This design was run with a modified .lib file in place of the original IHP SG13G2 PDK's. Gate delays, capacitances and power were changed (see the excerpt below), so these are not the results of the original IHP SG13G2. The PDK's .lef, .gds and wire RC files are unchanged.

==> src/rtl/dsp_wdata_channel_pkg.sv <==
`default_nettype none
// +--------------------------------------------------------------------------+
// | dsp_wdata_channel_pkg : W beat payload type and route FSM encoding.      |
// | Optional WSTRB lane: DSP_WDATA_STRB_EN.            Rev 1.0 - initial     |
// +--------------------------------------------------------------------------+
package dsp_wdata_channel_pkg;

  localparam int unsigned DSP_DATA_W = 32;

  typedef struct packed {
    logic [DSP_DATA_W-1:0]   wdata;
`ifdef DSP_WDATA_STRB_EN
    logic [DSP_DATA_W/8-1:0] wstrb;
`endif
    logic                    wlast;
  } dsp_w_beat_t;

  typedef logic [0:0] dsp_w_state_t;
  localparam dsp_w_state_t ST_IDLE  = 1'b0;
  localparam dsp_w_state_t ST_BURST = 1'b1;

endpackage
`default_nettype wire

==> src/rtl/dsp_wdata_channel_if.sv <==
`default_nettype none
// +--------------------------------------------------------------------------+
// | dsp_wdata_channel_if : AW route push, master W and slave W signals.      |
// | Optional WSTRB lane: DSP_WDATA_STRB_EN.            Rev 1.0 - initial     |
// +--------------------------------------------------------------------------+
interface dsp_wdata_channel_if #(
  parameter int SLV_AMT         = 2,
  parameter int DATA_WIDTH      = 32,
  parameter int SLV_ID_W        = $clog2(SLV_AMT),
  parameter int DSP_WDATA_DEPTH = 16
);
  localparam int OUTST_W = $clog2(DSP_WDATA_DEPTH + 1);

  logic [SLV_ID_W-1:0]   dsp_AW_slv_id_i;
  logic                  dsp_AW_push_i;
  logic                  dsp_AW_ready_o;
  logic [DATA_WIDTH-1:0] m_WDATA_i;
  logic                  m_WLAST_i;
  logic                  m_WVALID_i;
  logic                  m_WREADY_o;
  logic [DATA_WIDTH-1:0] sa_WDATA_o;
  logic                  sa_WLAST_o;
  logic [SLV_AMT-1:0]    sa_WVALID_o;
  logic [SLV_AMT-1:0]    sa_WREADY_i;
  logic [OUTST_W-1:0]    dsp_W_outst_o;
`ifdef DSP_WDATA_STRB_EN
  logic [DATA_WIDTH/8-1:0] m_WSTRB_i;
  logic [DATA_WIDTH/8-1:0] sa_WSTRB_o;
`endif

  modport slave (
`ifdef DSP_WDATA_STRB_EN
    input  m_WSTRB_i,
    output sa_WSTRB_o,
`endif
    input  dsp_AW_slv_id_i, dsp_AW_push_i, m_WDATA_i, m_WLAST_i, m_WVALID_i, sa_WREADY_i,
    output dsp_AW_ready_o, m_WREADY_o, sa_WDATA_o, sa_WLAST_o, sa_WVALID_o, dsp_W_outst_o
  );

  modport master (
`ifdef DSP_WDATA_STRB_EN
    output m_WSTRB_i,
    input  sa_WSTRB_o,
`endif
    output dsp_AW_slv_id_i, dsp_AW_push_i, m_WDATA_i, m_WLAST_i, m_WVALID_i, sa_WREADY_i,
    input  dsp_AW_ready_o, m_WREADY_o, sa_WDATA_o, sa_WLAST_o, sa_WVALID_o, dsp_W_outst_o
  );

endinterface
`default_nettype wire

==> src/rtl/fifo.sv <==
`default_nettype none
// +--------------------------------------------------------------------------+
// | fifo : power-of-two synchronous FIFO; a push while full is taken only   |
// | when a pop frees the slot in the same cycle.       Rev 1.0 - initial     |
// +--------------------------------------------------------------------------+
module fifo #(
  parameter int WIDTH = 8,
  parameter int DEPTH = 16,
  parameter int CNT_W = $clog2(DEPTH + 1)
) (
  input  wire logic             clk,
  input  wire logic             rst,
  input  wire logic             i_push,
  input  wire logic [WIDTH-1:0] i_data,
  input  wire logic             i_pop,
  output logic                  o_push_ok,
  output logic                  o_pop_ok,
  output logic [WIDTH-1:0]      o_data,
  output logic                  o_full,
  output logic [CNT_W-1:0]      o_count
);
  localparam int PTR_W = $clog2(DEPTH);

  logic [WIDTH-1:0] r_mem [DEPTH];
  logic [PTR_W-1:0] r_wptr;
  logic [PTR_W-1:0] r_rptr;
  logic [CNT_W-1:0] r_count;

  assign o_full    = (r_count == CNT_W'(DEPTH));
  assign o_pop_ok  = i_pop & (r_count != '0);
  assign o_push_ok = i_push & (~o_full | o_pop_ok);
  assign o_data    = r_mem[r_rptr];
  assign o_count   = r_count;

  always_ff @(posedge clk) begin
    if (rst) begin
      r_wptr  <= '0;
      r_rptr  <= '0;
      r_count <= '0;
    end else begin
      if (o_push_ok) r_wptr <= r_wptr + PTR_W'(1);
      if (o_pop_ok)  r_rptr <= r_rptr + PTR_W'(1);
      case ({o_push_ok, o_pop_ok})
        2'b10:   r_count <= r_count + CNT_W'(1);
        2'b01:   r_count <= r_count - CNT_W'(1);
        default: r_count <= r_count;
      endcase
    end
  end

  always_ff @(posedge clk) begin
    if (o_push_ok) r_mem[r_wptr] <= i_data;
  end

endmodule
`default_nettype wire

==> src/rtl/skid_buffer.sv <==
`default_nettype none
// +--------------------------------------------------------------------------+
// | skid_buffer : two-entry registered buffer, ready derived from occupancy. |
// |                                                    Rev 1.0 - initial     |
// +--------------------------------------------------------------------------+
module skid_buffer #(
  parameter int WIDTH = 8
) (
  input  wire logic             clk,
  input  wire logic             rst,
  input  wire logic             i_valid,
  output logic                  o_ready,
  input  wire logic [WIDTH-1:0] i_data,
  output logic                  o_valid,
  input  wire logic             i_ready,
  output logic [WIDTH-1:0]      o_data
);
  logic [WIDTH-1:0] r_mem [2];
  logic             r_wptr;
  logic             r_rptr;
  logic [1:0]       r_cnt;
  logic             w_push;
  logic             w_pop;

  assign o_ready = ~rst & (r_cnt != 2'd2);
  assign o_valid = (r_cnt != 2'd0);
  assign o_data  = r_mem[r_rptr];
  assign w_push  = i_valid & o_ready;
  assign w_pop   = o_valid & i_ready;

  always_ff @(posedge clk) begin
    if (rst) begin
      r_wptr <= 1'b0;
      r_rptr <= 1'b0;
      r_cnt  <= 2'd0;
    end else begin
      if (w_push) r_wptr <= ~r_wptr;
      if (w_pop)  r_rptr <= ~r_rptr;
      r_cnt <= r_cnt + {1'b0, w_push} - {1'b0, w_pop};
    end
  end

  always_ff @(posedge clk) begin
    if (w_push) r_mem[r_wptr] <= i_data;
  end

endmodule
`default_nettype wire

==> src/rtl/dsp_wdata_channel.sv <==
`default_nettype none
// +--------------------------------------------------------------------------+
// | dsp_wdata_channel : routes master W bursts to the slave at the head of  |
// | the AW route queue. Optional WSTRB: DSP_WDATA_STRB_EN. Rev 1.0 - initial |
// +--------------------------------------------------------------------------+
module dsp_wdata_channel
  import dsp_wdata_channel_pkg::*;
#(
  parameter int SLV_AMT         = 2,
  parameter int DATA_WIDTH      = 32,
  parameter int SLV_ID_W        = $clog2(SLV_AMT),
  parameter int DSP_WDATA_DEPTH = 16
) (
  input wire logic           ACLK_i,
  input wire logic           ARESET_i,
  dsp_wdata_channel_if.slave bus
);
  localparam int OUTST_W = $clog2(DSP_WDATA_DEPTH + 1);

  if (DATA_WIDTH != DSP_DATA_W) begin : g_width_chk
    $error("DATA_WIDTH must equal dsp_wdata_channel_pkg::DSP_DATA_W");
  end

  dsp_w_beat_t         w_in_beat;
  dsp_w_beat_t         w_fwd_beat;
  logic                w_fwd_valid;
  logic                w_fwd_ready;
  logic [SLV_ID_W-1:0] w_head;
  logic                w_full;
  logic [OUTST_W-1:0]  w_outst;
  logic                w_push_ok;
  logic                w_pop_ok;
  logic                w_pop;
  logic [SLV_AMT-1:0]  w_sel;
  logic                w_route_en;
  dsp_w_state_t        r_state;
  dsp_w_state_t        w_state_nxt;

  always_comb begin
    w_in_beat       = '0;
    w_in_beat.wdata = bus.m_WDATA_i;
`ifdef DSP_WDATA_STRB_EN
    w_in_beat.wstrb = bus.m_WSTRB_i;
`endif
    w_in_beat.wlast = bus.m_WLAST_i;
  end

  skid_buffer #(
    .WIDTH ($bits(dsp_w_beat_t))
  ) u_skid (
    .clk     (ACLK_i),
    .rst     (ARESET_i),
    .i_valid (bus.m_WVALID_i),
    .o_ready (bus.m_WREADY_o),
    .i_data  (w_in_beat),
    .o_valid (w_fwd_valid),
    .i_ready (w_fwd_ready),
    .o_data  (w_fwd_beat)
  );

  fifo #(
    .WIDTH (SLV_ID_W),
    .DEPTH (DSP_WDATA_DEPTH),
    .CNT_W (OUTST_W)
  ) u_route_q (
    .clk       (ACLK_i),
    .rst       (ARESET_i),
    .i_push    (bus.dsp_AW_push_i),
    .i_data    (bus.dsp_AW_slv_id_i),
    .i_pop     (w_pop),
    .o_push_ok (w_push_ok),
    .o_pop_ok  (w_pop_ok),
    .o_data    (w_head),
    .o_full    (w_full),
    .o_count   (w_outst)
  );

  always_ff @(posedge ACLK_i) begin
    if (ARESET_i) r_state <= ST_IDLE;
    else          r_state <= w_state_nxt;
  end

  // Leave BURST only when the last queued burst completes with nothing arriving.
  always_comb begin
    w_state_nxt = r_state;
    case (r_state)
      ST_IDLE:  if (w_push_ok) w_state_nxt = ST_BURST;
      ST_BURST: if (w_pop_ok && (w_outst == OUTST_W'(1)) && !w_push_ok) w_state_nxt = ST_IDLE;
      default:  w_state_nxt = ST_IDLE;
    endcase
  end

  always_comb begin
    w_route_en = 1'b0;
    if ((r_state == ST_BURST) && !ARESET_i) w_route_en = 1'b1;
  end

  // A head index with no matching slave selects nothing, so the beat stalls.
  for (genvar s = 0; s < SLV_AMT; s++) begin : g_sel
    assign w_sel[s] = (w_head == SLV_ID_W'(s));
  end

  assign w_fwd_ready        = w_route_en & |(w_sel & bus.sa_WREADY_i);
  assign w_pop              = w_fwd_valid & w_fwd_ready & w_fwd_beat.wlast;
  assign bus.sa_WVALID_o    = {SLV_AMT{w_route_en & w_fwd_valid}} & w_sel;
  assign bus.sa_WDATA_o     = w_fwd_beat.wdata;
  assign bus.sa_WLAST_o     = w_fwd_beat.wlast;
`ifdef DSP_WDATA_STRB_EN
  assign bus.sa_WSTRB_o     = w_fwd_beat.wstrb;
`endif
  assign bus.dsp_AW_ready_o = ~w_full;
  assign bus.dsp_W_outst_o  = w_outst;

endmodule
`default_nettype wire

==> src/flat_wrapper.sv <==
// flat-port wrapper written by rule: the top's interface ports become plain ports
module dsp_wdata_channel_flat import dsp_wdata_channel_pkg::*;
#(
  parameter int SLV_AMT         = 2,
  parameter int DATA_WIDTH      = 32,
  parameter int SLV_ID_W        = $clog2(SLV_AMT),
  parameter int DSP_WDATA_DEPTH = 16
)
  (ACLK_i, ARESET_i, bus_dsp_AW_slv_id_i, bus_dsp_AW_push_i, bus_m_WDATA_i, bus_m_WLAST_i, bus_m_WVALID_i, bus_sa_WREADY_i, bus_dsp_AW_ready_o, bus_m_WREADY_o, bus_sa_WDATA_o, bus_sa_WLAST_o, bus_sa_WVALID_o, bus_dsp_W_outst_o);
  dsp_wdata_channel_if #(.SLV_AMT(SLV_AMT), .DATA_WIDTH(DATA_WIDTH), .SLV_ID_W(SLV_ID_W), .DSP_WDATA_DEPTH(DSP_WDATA_DEPTH)) bus_i ();
  input wire logic ACLK_i;
  input wire logic ARESET_i;
  input wire logic [$bits(bus_i.dsp_AW_slv_id_i)-1:0] bus_dsp_AW_slv_id_i;
  input wire logic [$bits(bus_i.dsp_AW_push_i)-1:0] bus_dsp_AW_push_i;
  input wire logic [$bits(bus_i.m_WDATA_i)-1:0] bus_m_WDATA_i;
  input wire logic [$bits(bus_i.m_WLAST_i)-1:0] bus_m_WLAST_i;
  input wire logic [$bits(bus_i.m_WVALID_i)-1:0] bus_m_WVALID_i;
  input wire logic [$bits(bus_i.sa_WREADY_i)-1:0] bus_sa_WREADY_i;
  output wire logic [$bits(bus_i.dsp_AW_ready_o)-1:0] bus_dsp_AW_ready_o;
  output wire logic [$bits(bus_i.m_WREADY_o)-1:0] bus_m_WREADY_o;
  output wire logic [$bits(bus_i.sa_WDATA_o)-1:0] bus_sa_WDATA_o;
  output wire logic [$bits(bus_i.sa_WLAST_o)-1:0] bus_sa_WLAST_o;
  output wire logic [$bits(bus_i.sa_WVALID_o)-1:0] bus_sa_WVALID_o;
  output wire logic [$bits(bus_i.dsp_W_outst_o)-1:0] bus_dsp_W_outst_o;
  assign bus_i.dsp_AW_slv_id_i = bus_dsp_AW_slv_id_i;
  assign bus_i.dsp_AW_push_i = bus_dsp_AW_push_i;
  assign bus_i.m_WDATA_i = bus_m_WDATA_i;
  assign bus_i.m_WLAST_i = bus_m_WLAST_i;
  assign bus_i.m_WVALID_i = bus_m_WVALID_i;
  assign bus_i.sa_WREADY_i = bus_sa_WREADY_i;
  assign bus_dsp_AW_ready_o = bus_i.dsp_AW_ready_o;
  assign bus_m_WREADY_o = bus_i.m_WREADY_o;
  assign bus_sa_WDATA_o = bus_i.sa_WDATA_o;
  assign bus_sa_WLAST_o = bus_i.sa_WLAST_o;
  assign bus_sa_WVALID_o = bus_i.sa_WVALID_o;
  assign bus_dsp_W_outst_o = bus_i.dsp_W_outst_o;
  dsp_wdata_channel #(.SLV_AMT(SLV_AMT), .DATA_WIDTH(DATA_WIDTH), .SLV_ID_W(SLV_ID_W), .DSP_WDATA_DEPTH(DSP_WDATA_DEPTH)) u_core (.ACLK_i(ACLK_i), .ARESET_i(ARESET_i), .bus(bus_i));
endmodule
==> config.mk <==
export PLATFORM = ihp-sg13g2
export DESIGN_NAME = dsp_wdata_channel_flat
export DESIGN_NICKNAME = d
export VERILOG_FILES = /design/src/rtl/dsp_wdata_channel_pkg.sv /design/src/rtl/dsp_wdata_channel_if.sv /design/src/rtl/fifo.sv /design/src/rtl/skid_buffer.sv /design/src/rtl/dsp_wdata_channel.sv /design/src/flat_wrapper.sv
export SDC_FILE = /design/constraint.sdc
export NUM_CORES = 1
export LEC_CHECK = 0
export BUFFER_PORTS_ARGS = -buffer_cell sg13g2_buf_2
export CAP_MARGIN = 30
export CORE_UTILIZATION = 62
export DETAILED_ROUTE_END_ITERATION = 8
export LIB_FILES = /design/modified/sg13g2_stdcell_typ_1p20V_25C.lib
export PLACE_DENSITY = 0.95
export RECOVER_POWER = 50
export SYNTH_ARGS = -nofsm -noshare
export SYNTH_HDL_FRONTEND = slang
export SYNTH_SLANG_ARGS = --single-unit
==> constraint.sdc <==
create_clock -name ACLK_i -period 5.6 [get_ports ACLK_i]
set_input_delay 1.12 -clock ACLK_i [delete_from_list [all_inputs] [get_ports ACLK_i]]
set_output_delay 1.12 -clock ACLK_i [all_outputs]
set_load 0.02 [all_outputs]
==> ihp-sg13g2_excerpts/config.mk <==
# From ihp-sg13g2/config.mk (excerpt)
# The design's config.mk overrides what is set with ?=.
export DONT_USE_CELLS += \
sg13g2_lgcp_1 \
sg13g2_sighold \
sg13g2_slgcp_1 \
sg13g2_dfrbp_2
export MIN_ROUTING_LAYER    ?= Metal2
export MAX_ROUTING_LAYER    ?= Metal5
==> ihp-sg13g2_excerpts/tech.lef <==
# From ihp-sg13g2/lef/sg13g2_tech.lef (excerpt)
LAYER Metal1
  TYPE ROUTING ;
  DIRECTION HORIZONTAL ;
  PITCH 0.42 ;
  WIDTH 0.16 ;
END Metal1
LAYER Metal2
  TYPE ROUTING ;
  DIRECTION VERTICAL ;
  PITCH 0.48 ;
  WIDTH 0.20 ;
END Metal2
LAYER Metal3
  TYPE ROUTING ;
  DIRECTION HORIZONTAL ;
  PITCH 0.42 ;
  WIDTH 0.20 ;
END Metal3
LAYER Metal4
  TYPE ROUTING ;
  DIRECTION VERTICAL ;
  PITCH 0.48 ;
  WIDTH 0.20 ;
END Metal4
LAYER Metal5
  TYPE ROUTING ;
  DIRECTION HORIZONTAL ;
  PITCH 0.42 ;
  WIDTH 0.20 ;
END Metal5
# From ihp-sg13g2/lef/sg13g2_stdcell.lef (excerpt)
SITE CoreSite
  CLASS CORE ;
  SIZE 0.48 BY 3.78 ;
END CoreSite
==> ihp-sg13g2_excerpts/setRC.tcl <==
# From ihp-sg13g2/setRC.tcl (excerpt)
# kohm/um and pF/um, for estimates until the routed wires are extracted.
set_layer_rc -layer Metal2 -resistance 2.53519E-03 -capacitance 1.69121E-04
set_layer_rc -layer Metal3 -resistance 1.54329E-03 -capacitance 1.82832E-04
set_layer_rc -layer Metal4 -resistance 6.31424E-04 -capacitance 1.66454E-04
set_layer_rc -layer Metal5 -resistance 6.84051E-04 -capacitance 8.57431E-05
set_wire_rc -signal -resistance 2.07259E-03 -capacitance 1.73072E-04
set_wire_rc -clock -resistance 2.48603E-03 -capacitance 1.44812E-04
==> ihp-sg13g2_excerpts/modified/cells.lib <==
/* modified .lib (not the original values) */
/* Excerpt of the modified library that the flow read. It holds, for a selection of cell families,
   the type with the most total area after synthesis. It also covers part of the worst setup path
   after layout. Delay tables are given for some arcs of that path, cut to the rows and columns near
   its slews and loads. Of an arc's conditions, only those that set its delay on the path are kept.
   The other tables are samples, cut to their first index points. Everything else is left out. */
/* /design/modified/sg13g2_stdcell_typ_1p20V_25C.lib (modified) */
library (sg13g2_stdcell_typ_1p20V_25C) {
  delay_model : table_lookup;
  capacitive_load_unit (1,pf);
  leakage_power_unit : "1pW";
  time_unit : "1ns";
  voltage_unit : "1V";
  nom_voltage : 1.2;
  power_lut_template (POWER_7x7ds1) {
    variable_1 : input_transition_time;
    variable_2 : total_output_net_capacitance;
  }
  lu_table_template (TIMING_DELAY_7x7ds1) {
    variable_1 : input_net_transition;
    variable_2 : total_output_net_capacitance;
  }
  power_lut_template (passive_POWER_7x1ds1) {
    variable_1 : input_transition_time;
  }
  cell (sg13g2_a21oi_1) {
    area : 9.072;
    cell_leakage_power : 66.3967;
    pin (Y) {
      direction : "output";
      function : "!((A1*A2)+B1)";
      timing () {
        related_pin : "A1";
        timing_sense : negative_unate;
        timing_type : combinational;
        cell_rise (TIMING_DELAY_7x7ds1) {
          index_1 ("0.0186, 0.0966");
          index_2 ("0.001, 0.0234");
          values ( \
            "0.0548849, 0.209083", \
            "0.0849979, 0.24706" \
          );
        }
      }
    }
    pin (A1) {
      direction : "input";
      capacitance : 0.0037674;
    }
    pin (A2) {
      direction : "input";
      capacitance : 0.00381186;
    }
    pin (B1) {
      direction : "input";
      capacitance : 0.00359786;
    }
  }
  cell (sg13g2_and2_1) {
    area : 9.072;
    cell_leakage_power : 55.044;
    pin (X) {
      direction : "output";
      function : "(A*B)";
      timing () {
        related_pin : "A";
        timing_sense : positive_unate;
        timing_type : combinational;
        cell_rise (TIMING_DELAY_7x7ds1) {
          index_1 ("0.0186, 0.0966, 0.174");
          index_2 ("0.001, 0.0234, 0.039");
          values ( \
            "0.0855238, 0.174256, 0.230633", \
            "0.127048, 0.217036, 0.273315", \
            "0.154298, 0.245352, 0.301922" \
          );
        }
      }
    }
    pin (A) {
      direction : "input";
      capacitance : 0.0029748;
    }
    pin (B) {
      direction : "input";
      capacitance : 0.00296726;
    }
  }
  cell (sg13g2_buf_1) {
    area : 7.2576;
    cell_leakage_power : 60.6744;
    pin (X) {
      direction : "output";
      function : "A";
      timing () {
        related_pin : "A";
        timing_sense : positive_unate;
        timing_type : combinational;
        cell_rise (TIMING_DELAY_7x7ds1) {
          index_1 ("0.0186, 0.0966, 0.174, 0.3294, 0.6408, 1.263");
          index_2 ("0.0234, 0.039, 0.0648, 0.108");
          values ( \
            "0.20872, 0.287593, 0.417782, 0.635254", \
            "0.270103, 0.349104, 0.479089, 0.696893", \
            "0.30911, 0.387961, 0.518165, 0.735678", \
            "0.366894, 0.445597, 0.575213, 0.79247", \
            "0.450704, 0.528732, 0.658183, 0.874634", \
            "0.570461, 0.648347, 0.776765, 0.993509" \
          );
        }
      }
    }
    pin (A) {
      direction : "input";
      capacitance : 0.00242183;
    }
  }
  cell (sg13g2_buf_2) {
    area : 9.072;
    pin (X) {
      direction : "output";
      function : "A";
      timing () {
        related_pin : "A";
        timing_sense : positive_unate;
        timing_type : combinational;
        cell_fall (TIMING_DELAY_7x7ds1) {
          index_1 ("0.0186, 0.0966");
          index_2 ("0.001, 0.0468");
          values ( \
            "0.110496, 0.221848", \
            "0.176165, 0.28987" \
          );
        }
      }
    }
    pin (A) {
      direction : "input";
      capacitance : 0.00280261;
    }
  }
  cell (sg13g2_dfrbpq_1) {
    area : 48.9888;
    cell_leakage_power : 199.101;
    pin (Q) {
      direction : "output";
      function : "IQ";
      timing () {
        related_pin : "CLK";
        timing_sense : non_unate;
        timing_type : rising_edge;
        cell_rise (TIMING_DELAY_7x7ds1) {
          index_1 ("0.0186, 0.0966, 0.174");
          index_2 ("0.001, 0.0234");
          values ( \
            "0.278235, 0.39437", \
            "0.345112, 0.46227", \
            "0.390803, 0.507745" \
          );
        }
      }
    }
    pin (CLK) {
      direction : "input";
      capacitance : 0.00301895;
      internal_power () {
        rise_power (passive_POWER_7x1ds1) {
          index_1 ("0.0186, 0.0966, 0.174");
          values ( \
            "0.0161283, 0.0155643, 0.0156029" \
          );
        }
      }
    }
    pin (D) {
      direction : "input";
      capacitance : 0.00154739;
    }
    pin (RESET_B) {
      direction : "input";
      capacitance : 0.00554446;
    }
    ff (IQ,IQN) {
      clear : "RESET_B'";
      clocked_on : "CLK";
      next_state : "D";
    }
  }
  cell (sg13g2_inv_1) {
    area : 5.4432;
    cell_leakage_power : 47.2524;
    pin (Y) {
      direction : "output";
      function : "!(A)";
      timing () {
        related_pin : "A";
        timing_sense : negative_unate;
        timing_type : combinational;
        cell_rise (TIMING_DELAY_7x7ds1) {
          index_1 ("0.0186, 0.0966, 0.174");
          index_2 ("0.001, 0.0234, 0.039");
          values ( \
            "0.0302301, 0.124798, 0.188361", \
            "0.0585551, 0.187247, 0.253343", \
            "0.0727052, 0.236714, 0.310518" \
          );
        }
      }
    }
    pin (A) {
      direction : "input";
      capacitance : 0.00401443;
    }
  }
  cell (sg13g2_mux2_1) {
    area : 18.144;
    cell_leakage_power : 96.0722;
    pin (X) {
      direction : "output";
      function : "(!S*A0)+(S*A1)";
      timing () {
        related_pin : "S";
        timing_sense : negative_unate;
        timing_type : combinational;
        when : "(A0 * !A1)";
        cell_fall (TIMING_DELAY_7x7ds1) {
          index_1 ("0.3294, 0.6408");
          index_2 ("0.001, 0.0234, 0.039");
          values ( \
            "0.230495, 0.298456, 0.335843", \
            "0.27647, 0.344455, 0.381939" \
          );
        }
      }
      internal_power () {
        related_pin : "S";
        rise_power (POWER_7x7ds1) {
          index_1 ("0.0186, 0.0966");
          index_2 ("0.001, 0.0234, 0.039");
          values ( \
            "0.0100752, 0.0104977, 0.0105282", \
            "0.00997383, 0.0103749, 0.0104397" \
          );
        }
      }
    }
    pin (A0) {
      direction : "input";
      capacitance : 0.0030308;
    }
    pin (A1) {
      direction : "input";
      capacitance : 0.00314422;
    }
    pin (S) {
      direction : "input";
      capacitance : 0.00550484;
    }
  }
  cell (sg13g2_nand4_1) {
    area : 10.8864;
    cell_leakage_power : 41.2073;
    pin (Y) {
      direction : "output";
      function : "!(A*B*C*D)";
      timing () {
        related_pin : "A";
        timing_sense : negative_unate;
        timing_type : combinational;
        cell_rise (TIMING_DELAY_7x7ds1) {
          index_1 ("0.0186, 0.0966");
          index_2 ("0.001, 0.0234");
          values ( \
            "0.0397914, 0.132499", \
            "0.0766869, 0.195637" \
          );
        }
      }
    }
    pin (A) {
      direction : "input";
      capacitance : 0.00298587;
    }
    pin (B) {
      direction : "input";
      capacitance : 0.00313075;
    }
    pin (C) {
      direction : "input";
      capacitance : 0.00315023;
    }
    pin (D) {
      direction : "input";
      capacitance : 0.00311931;
    }
  }
  cell (sg13g2_nor2_1) {
    area : 7.2576;
    cell_leakage_power : 29.8525;
    pin (Y) {
      direction : "output";
      function : "!(A+B)";
      timing () {
        related_pin : "A";
        timing_sense : negative_unate;
        timing_type : combinational;
        cell_rise (TIMING_DELAY_7x7ds1) {
          index_1 ("0.0186, 0.0966");
          index_2 ("0.001, 0.0234");
          values ( \
            "0.0742478, 0.306063", \
            "0.116131, 0.361151" \
          );
        }
      }
    }
    pin (A) {
      direction : "input";
      capacitance : 0.00364882;
    }
    pin (B) {
      direction : "input";
      capacitance : 0.00350287;
    }
  }
  cell (sg13g2_o21ai_1) {
    area : 9.072;
    cell_leakage_power : 56.988;
    pin (Y) {
      direction : "output";
      function : "!((A1+A2)*B1)";
      timing () {
        related_pin : "A1";
        timing_sense : negative_unate;
        timing_type : combinational;
        cell_rise (TIMING_DELAY_7x7ds1) {
          index_1 ("0.0186, 0.0966, 0.174");
          index_2 ("0.001, 0.0234, 0.039");
          values ( \
            "0.0868939, 0.290715, 0.430279", \
            "0.123953, 0.332842, 0.472774", \
            "0.148049, 0.368895, 0.509339" \
          );
        }
      }
      internal_power () {
        related_pin : "B1";
        rise_power (POWER_7x7ds1) {
          index_1 ("0.0186, 0.0966");
          index_2 ("0.001, 0.0234");
          values ( \
            "0.00298622, 0.00389179", \
            "0.00271579, 0.0034756" \
          );
        }
      }
    }
    pin (A1) {
      direction : "input";
      capacitance : 0.00360756;
    }
    pin (A2) {
      direction : "input";
      capacitance : 0.00357444;
    }
    pin (B1) {
      direction : "input";
      capacitance : 0.0034343;
    }
  }
  cell (sg13g2_or3_1) {
    area : 12.7008;
    cell_leakage_power : 43.8923;
    pin (X) {
      direction : "output";
      function : "(A+B+C)";
      timing () {
        related_pin : "A";
        timing_sense : positive_unate;
        timing_type : combinational;
        cell_rise (TIMING_DELAY_7x7ds1) {
          index_1 ("0.0186, 0.0966");
          index_2 ("0.001, 0.0234, 0.039");
          values ( \
            "0.0748854, 0.153349, 0.204052", \
            "0.122313, 0.201233, 0.251891" \
          );
        }
      }
    }
    pin (A) {
      direction : "input";
      capacitance : 0.00365786;
    }
    pin (B) {
      direction : "input";
      capacitance : 0.00356396;
    }
    pin (C) {
      direction : "input";
      capacitance : 0.00338834;
    }
  }
  cell (sg13g2_tiehi) {
    area : 7.2576;
    cell_leakage_power : 38.9043;
    pin (L_HI) {
      direction : "output";
      function : "1";
    }
  }
  cell (sg13g2_xnor2_1) {
    area : 14.5152;
    cell_leakage_power : 118.808;
    pin (Y) {
      direction : "output";
      function : "!(A^B)";
      timing () {
        related_pin : "A";
        timing_sense : non_unate;
        timing_type : combinational;
        cell_rise (TIMING_DELAY_7x7ds1) {
          index_1 ("0.0186, 0.0966");
          index_2 ("0.001, 0.0234");
          values ( \
            "0.069083, 0.236747", \
            "0.104061, 0.2776" \
          );
        }
      }
    }
    pin (A) {
      direction : "input";
      capacitance : 0.00668993;
    }
    pin (B) {
      direction : "input";
      capacitance : 0.00605509;
    }
  }
}
(results with the modified .lib)
# After elaboration in Yosys (flattened, before gate mapping)
# Memory sizes are Yosys's and may differ from the RTL's. A register that Yosys moved wholly into a read port is not among the register bits.
# Index checks and enable logic that the tools add are counted.
[classes]
addsub = 6
mul = 0
n_div = 0
n_lt_le_gt_ge = 0
eq_ne = 5
shifts = 0
muxes = 12
n_bitwise = 17
n_reduce_logical = 9
[ops]
columns = ["operator", "n"]
rows = [
  ["5-bit case mux with 2 select lines", 1],
  ["4-bit by 1-bit adder with 4-bit output, second input constant", 2],
  ["1-bit AND", 8],
  ["1-bit two-way mux", 8],
  ["4-bit two-way mux", 2],
  ["1-bit NOT", 6],
  ["5-bit by 1-bit adder with 5-bit output, second input constant", 1],
  ["5-bit by 1-bit equality test with 1-bit output, second input constant", 1],
  ["5-bit equality test, second input constant", 1],
  ["5-bit nonzero test", 1],
  ["5-bit by 1-bit subtractor with 5-bit output, second input constant", 1],
  ["2-bit AND", 2],
  ["2-bit nonzero test", 2],
  ["1-bit logical AND", 3],
  ["2-bit by 1-bit adder with 2-bit output", 1],
  ["2-bit by 1-bit equality test with 1-bit output, second input constant", 1],
  ["2-bit equality test, second input constant", 1],
  ["1-bit logical NOT", 2],
  ["2-bit != test, second input constant", 1],
  ["1-bit case mux with 2 select lines", 1],
  ["2-bit OR reduction", 1],
  ["2-bit by 1-bit subtractor with 2-bit output", 1],
  ["1-bit bitwise OR", 1],
]
[totals]
regBits = 18
latchBits = 0
ramBits = 82
romBits = 0
output_inout_bits = 42
n_memories = 2
[mem_list]
columns = ["name", "depth", "width", "rd", "rd_ports_with_merged_regs", "write_ports", "line_no", "source"]
rows = [
  ["u_core.u_skid.r_mem", 2, 33, 1, 1, 1, "skid_buffer.sv:18", "logic [WIDTH-1:0] r_mem [2];"],
  ["u_core.u_route_q.r_mem", 16, 1, 1, 1, 1, "fifo.sv:24", "logic [WIDTH-1:0] r_mem [DEPTH];"],
]

# Longest topological paths before layout
[logic_depth]
word_depth = 13
ltp_mapped = 9
depth_no_buf = 6

# Cells and area by module
# Synthesis repeated with hierarchy kept, for this count alone.
[unflattened]
hier_cells = 383
hier_area_um2 = 9021.2
[modules_own_cells]
columns = ["mod", "n_inst", "cells_per_inst", "area_per_inst_um2"]
rows = [
  ["skid_buffer", 1, 208, 5697.2],
  ["fifo", 1, 158, 3128.0],
  ["dsp_wdata_channel", 1, 17, 196.0],
]

# Worst setup path before layout
# Ideal clock, no wire load.
[synth_path]
path_type = "input-to-output"
startpoint = "input ARESET_i"
endpoint = "output bus_sa_WVALID_o[0]"
arrival_time_ps = 2017
t_required_ps = 4480
slack_ps = 2463
path_stages = 4
path_buffers = 1
cell_sequence = "buf_8 -> nand2b_2 -> nor2_1 -> nor2b_1"
[synth_between]
elab_chain_cells = 5
[synth_lines]
columns = ["element", "line_no", "source"]
rows = [
  ["from (decl)", "flat_wrapper.sv:12", "input wire logic ARESET_i;"],
  ["1-bit logical NOT", "dsp_wdata_channel.sv:95", "if ((r_state == ST_BURST) && !ARESET_i) w_route_en = 1'b1;"],
  ["1-bit logical AND", "dsp_wdata_channel.sv:95", ""],
  ["1-bit two-way mux", "dsp_wdata_channel.sv:95", ""],
  ["1-bit AND", "dsp_wdata_channel.sv:105", "assign bus.sa_WVALID_o = {SLV_AMT{w_route_en & w_fwd_valid}} & w_sel;"],
  ["2-bit AND", "dsp_wdata_channel.sv:105", ""],
  ["to (decl)", "flat_wrapper.sv:23", "output wire logic [$bits(bus_i.sa_WVALID_o)-1:0] bus_sa_WVALID_o;"],
]
# No other way between the ends.

# Use of the excerpt's cells after synthesis
[synth_cell_usage]
columns = ["cell_type", "n", "area_um2"]
rows = [
  ["dfrbpq_1", 105, 5143.8],
  ["mux2_1", 139, 2522.0],
  ["o21ai_1", 18, 163.3],
  ["nor2_1", 22, 159.7],
  ["buf_1", 18, 130.6],
  ["a21oi_1", 12, 108.9],
  ["or3_1", 7, 88.9],
  ["buf_2", 9, 81.6],
  ["nand4_1", 7, 76.2],
  ["inv_1", 9, 49.0],
  ["and2_1", 5, 45.4],
  ["xnor2_1", 3, 43.5],
  ["tiehi", 1, 7.3],
  ["types not in the excerpt (24)", 81, 1026.9],
  ["total", 436, 9647.1],
]

# Worst setup path after layout, arc by arc
# Extracted parasitics: loads include the wires, and delays are computed at the effective capacitance, not at the whole load.
[layout_path_start]
path_type = "reg-to-output"
launch_clk_at_ns = 0.6827
[layout_path_arcs]
columns = ["cell_type", "arc", "edge_in_out", "wire_delay_in_ns", "input_slew_ns", "fanout", "output_load_pF", "cell_delay_ns"]
rows = [
  ["dfrbpq_1", "CLK to Q", "rise to rise", 0.0000, 0.0791, 3, 0.0155, 0.4059],
  ["buf_1", "A to X", "rise to rise", 0.0000, 0.1270, 7, 0.0493, 0.4160],
  ["buf_1", "A to X", "rise to rise", 0.0005, 0.3720, 7, 0.0506, 0.5149],
  ["buf_1", "A to X", "rise to rise", 0.0005, 0.3829, 8, 0.0620, 0.5742],
  ["mux2_1", "S to X", "rise to fall", 0.0021, 0.4654, 1, 0.0083, 0.2728],
  ["buf_2", "A to X", "fall to fall", 0.0001, 0.0524, 1, 0.0255, 0.1987],
]
[layout_capture]
arrival_time_ns = 3.0691
t_required_ns = 4.4800
slack_ns = 1.4109

(results with the modified .lib)
==> reports/metrics.cfg <==
[job]
max_cap_violations = 0

[sta]
setup_viol = 0
period_share = 0.748
drv_slew = 0
rsz0062_at_grt = false
hold_violations = 0
tightest_slew_ns = 0.681
clock_skew_ns = 0.0106
fmax_mhz = 239
fin_crit_ns = 4.19
setup_tns_ns = 0
hold_slack_ns = 0.523
slew_headroom = 0.728
drv_fanout = 1

[logic_synthesis]
synthTopCellsByArea = dfrbpq_1, mux2_1, o21ai_1
synth_top_area_frac = 0.533
yosys_warnings = 1
ys_top_cells_by_count = mux2_1, dfrbpq_1, nor2_1
avgSynthCellArea_um2 = 22.1
netlist_area_mm2 = 0.00965
seq_area_frac_synth = 0.533
syn-instance-count = 436
synthDistinctLibCells = 37
ys_seq_elements = 105
synth_top_flop_cell = dfrbpq_1
yosysMostFrequentCell = mux2_1
synth.largest_area_cell = dfrbpq_1

[finish]
final_core_util = 0.754
finalInstanceArea_mm2 = 0.0113
layout-drive-gt1-share = 0.153
n_fill_cell = 585
area_growth_pct = 17.5
finalNetCount = 677
antenna_cells = 0

[clock_network]
cts_tree = built
clock_latency_ns = 0.69
cts_buffer_depth = 2
cts_setup_buffers = 0
cts_repair_resize_count = 0
clk_pin_slew_ns = 0.08
root_buffer = buf_4
h-tree-depth = 4
ctsHoldBuffers = 0
cts_buffers = 17
clock_sinks = 105

[status]
violations = fanout limit
status = finished, violations left

[floorplan]
die_w_um = 160
fp.dieH_um = 160
std_cell_rows = 32
start_util = 0.642
die_area_mm2 = 0.0255
core_region_area_mm2 = 0.0150
io_pins = 82
tap_cells = 0

[place]
dp_hpwl_um = 13000
port-buffer-count = 81
place_area_mm2 = 0.0109
gp_congestion = 0.516

[grt]
grt_pass1_wl_um = 26100
antenna_found_initial = 0
grt_overflow = 0
grt_max_degree = 17
grtUsageTotal = 0.0891
grt_pass1_vias = 3913

[worst_setup_path]
crit_required_ns = 4.48
cp_max_fo = 8
crit_path_end_kind = output port
critPathArrivalTime_ns = 3.07
start_kind = flip-flop
critPathKind = reg2out

[routing]
top_layer = Metal4
routed-wl-metal3_um = 6300
dr.pass1.iters = 4
wirelength_um = 16200
drc = 0
drt-initial-drc-count = 258
dr_total_vias = 3674
routedWlPerCell_um = 25.3
wl_metal2_um = 9340
ant_nets = 0
avgViaCountPerCell = 5.72
metal4WireLength_um = 609

[power]
power_density_mw_per_mm2 = 251
ir_drop_v = 0.00378
power_w = 0.00285
p_leak_nw = 177

[worst_hold_path]
hold_path_class = reg2reg

critical path: stages, from the launching register on:
cell,delay [ns]
dfrbpq_1,0.41
buf_1,0.42
buf_1,0.51
buf_1,0.57
mux2_1,0.27
buf_2,0.20
sequential cells by signal, summed over array words and instances, names as in the netlist, named ones only:
register	flops
u_core.u_route_q.r_mem	16
u_core.r_state	1
u_core.u_skid.r_rptr	1
u_core.u_skid.r_cnt	2
u_core.u_skid.r_mem	66
u_core.u_route_q.r_wptr	4
u_core.u_route_q.o_count	5
u_core.u_skid.r_wptr	1
u_core.u_route_q.r_rptr	4
layout make-up:
cell class | instances | area [um^2] | area share
clock buffers | 24 | 455 | 0.0402
inverters | 10 | 54.4 | 0.00480
multi-input cells | 281 | 3950 | 0.348
flip-flops and latches | 105 | 5140 | 0.454
tie cells | 105 | 762 | 0.0672
repair buffers | 117 | 978 | 0.0862
per-layer routing:
metal | global-route usage | vias up
Metal5 | 0 | -
Metal4 | 0.00124 | 0
Metal3 | 0.122 | 106
Metal2 | 0.249 | 1636
Metal1 | - | 1932
power by group:
group	internal [W]	total, W	switching, W
logic	0.000223	0.000370	0.000147
clock network	0.000437	0.000622	0.000185
registers	0.00179	0.00186	0.0000686
metrics by stage:
step | setup WS (ns) | instances
floorplan | 2.46 | 540
global placement | 1.65 | 618
detailed placement | 1.45 | 618
CTS | 1.32 | 642
global route | 1.10 | 642
finish | 1.41 | 642
cell families (layout without fill, tap and decap cells):
| family | after synthesis | after routing | share of synthesized area |
|---|---|---|---|
| other | 1 | 105 | 0.000752 |
| AND/OR/NAND/NOR | 102 | 102 | 0.100 |
| multiplexers | 141 | 141 | 0.269 |
| flip-flops | 105 | 105 | 0.533 |
| AO/OA/AOI/OAI | 33 | 33 | 0.0322 |
| XOR/XNOR | 5 | 5 | 0.00752 |
| buffers and inverters | 49 | 151 | 0.0570 |
worst paths after layout:
check / startpoint / endpoint / slack, ns / cells past startpoint
worst max-delay path: flip-flop / bus_sa_WDATA_o[2] / 1.41 / 5
worst min-delay path: u_core.u_route_q.r_mem[12]$_DFFE_PP_ / u_core.u_route_q.r_mem[12]$_DFFE_PP_ / 0.52 / 1
worst min register to register: u_core.u_route_q.r_mem[12]$_DFFE_PP_ / u_core.u_route_q.r_mem[12]$_DFFE_PP_ / 0.52 / 1
worst max register to register: u_core.u_skid.r_cnt[0]$_SDFF_PP0_ / u_core.u_skid.r_mem[0][28]$_DFFE_PP_ / 2.20 / 7
cells in the final DEF (no fill, tap or decap), types with 2 or more instances in the layout:
master,Yosys,routed
mux4_1,2,2
nand2_1,9,9
or4_1,2,2
dfrbpq_1,105,105
nor3_1,14,14
inv_1,9,10
buf_1,18,46
o21ai_1,18,18
and2_1,5,5
nor2_1,22,22
nand3_1,5,5
or3_1,7,7
xnor2_1,3,3
mux2_1,139,139
nor2b_1,11,11
nor4_1,9,9
nand2b_1,3,3
a21oi_1,12,12
xor2_1,2,2
buf_8,5,16
tiehi,1,105
buf_2,9,78
and3_1,1,2
nand4_1,7,7
(Power assumes the default switching activity.)
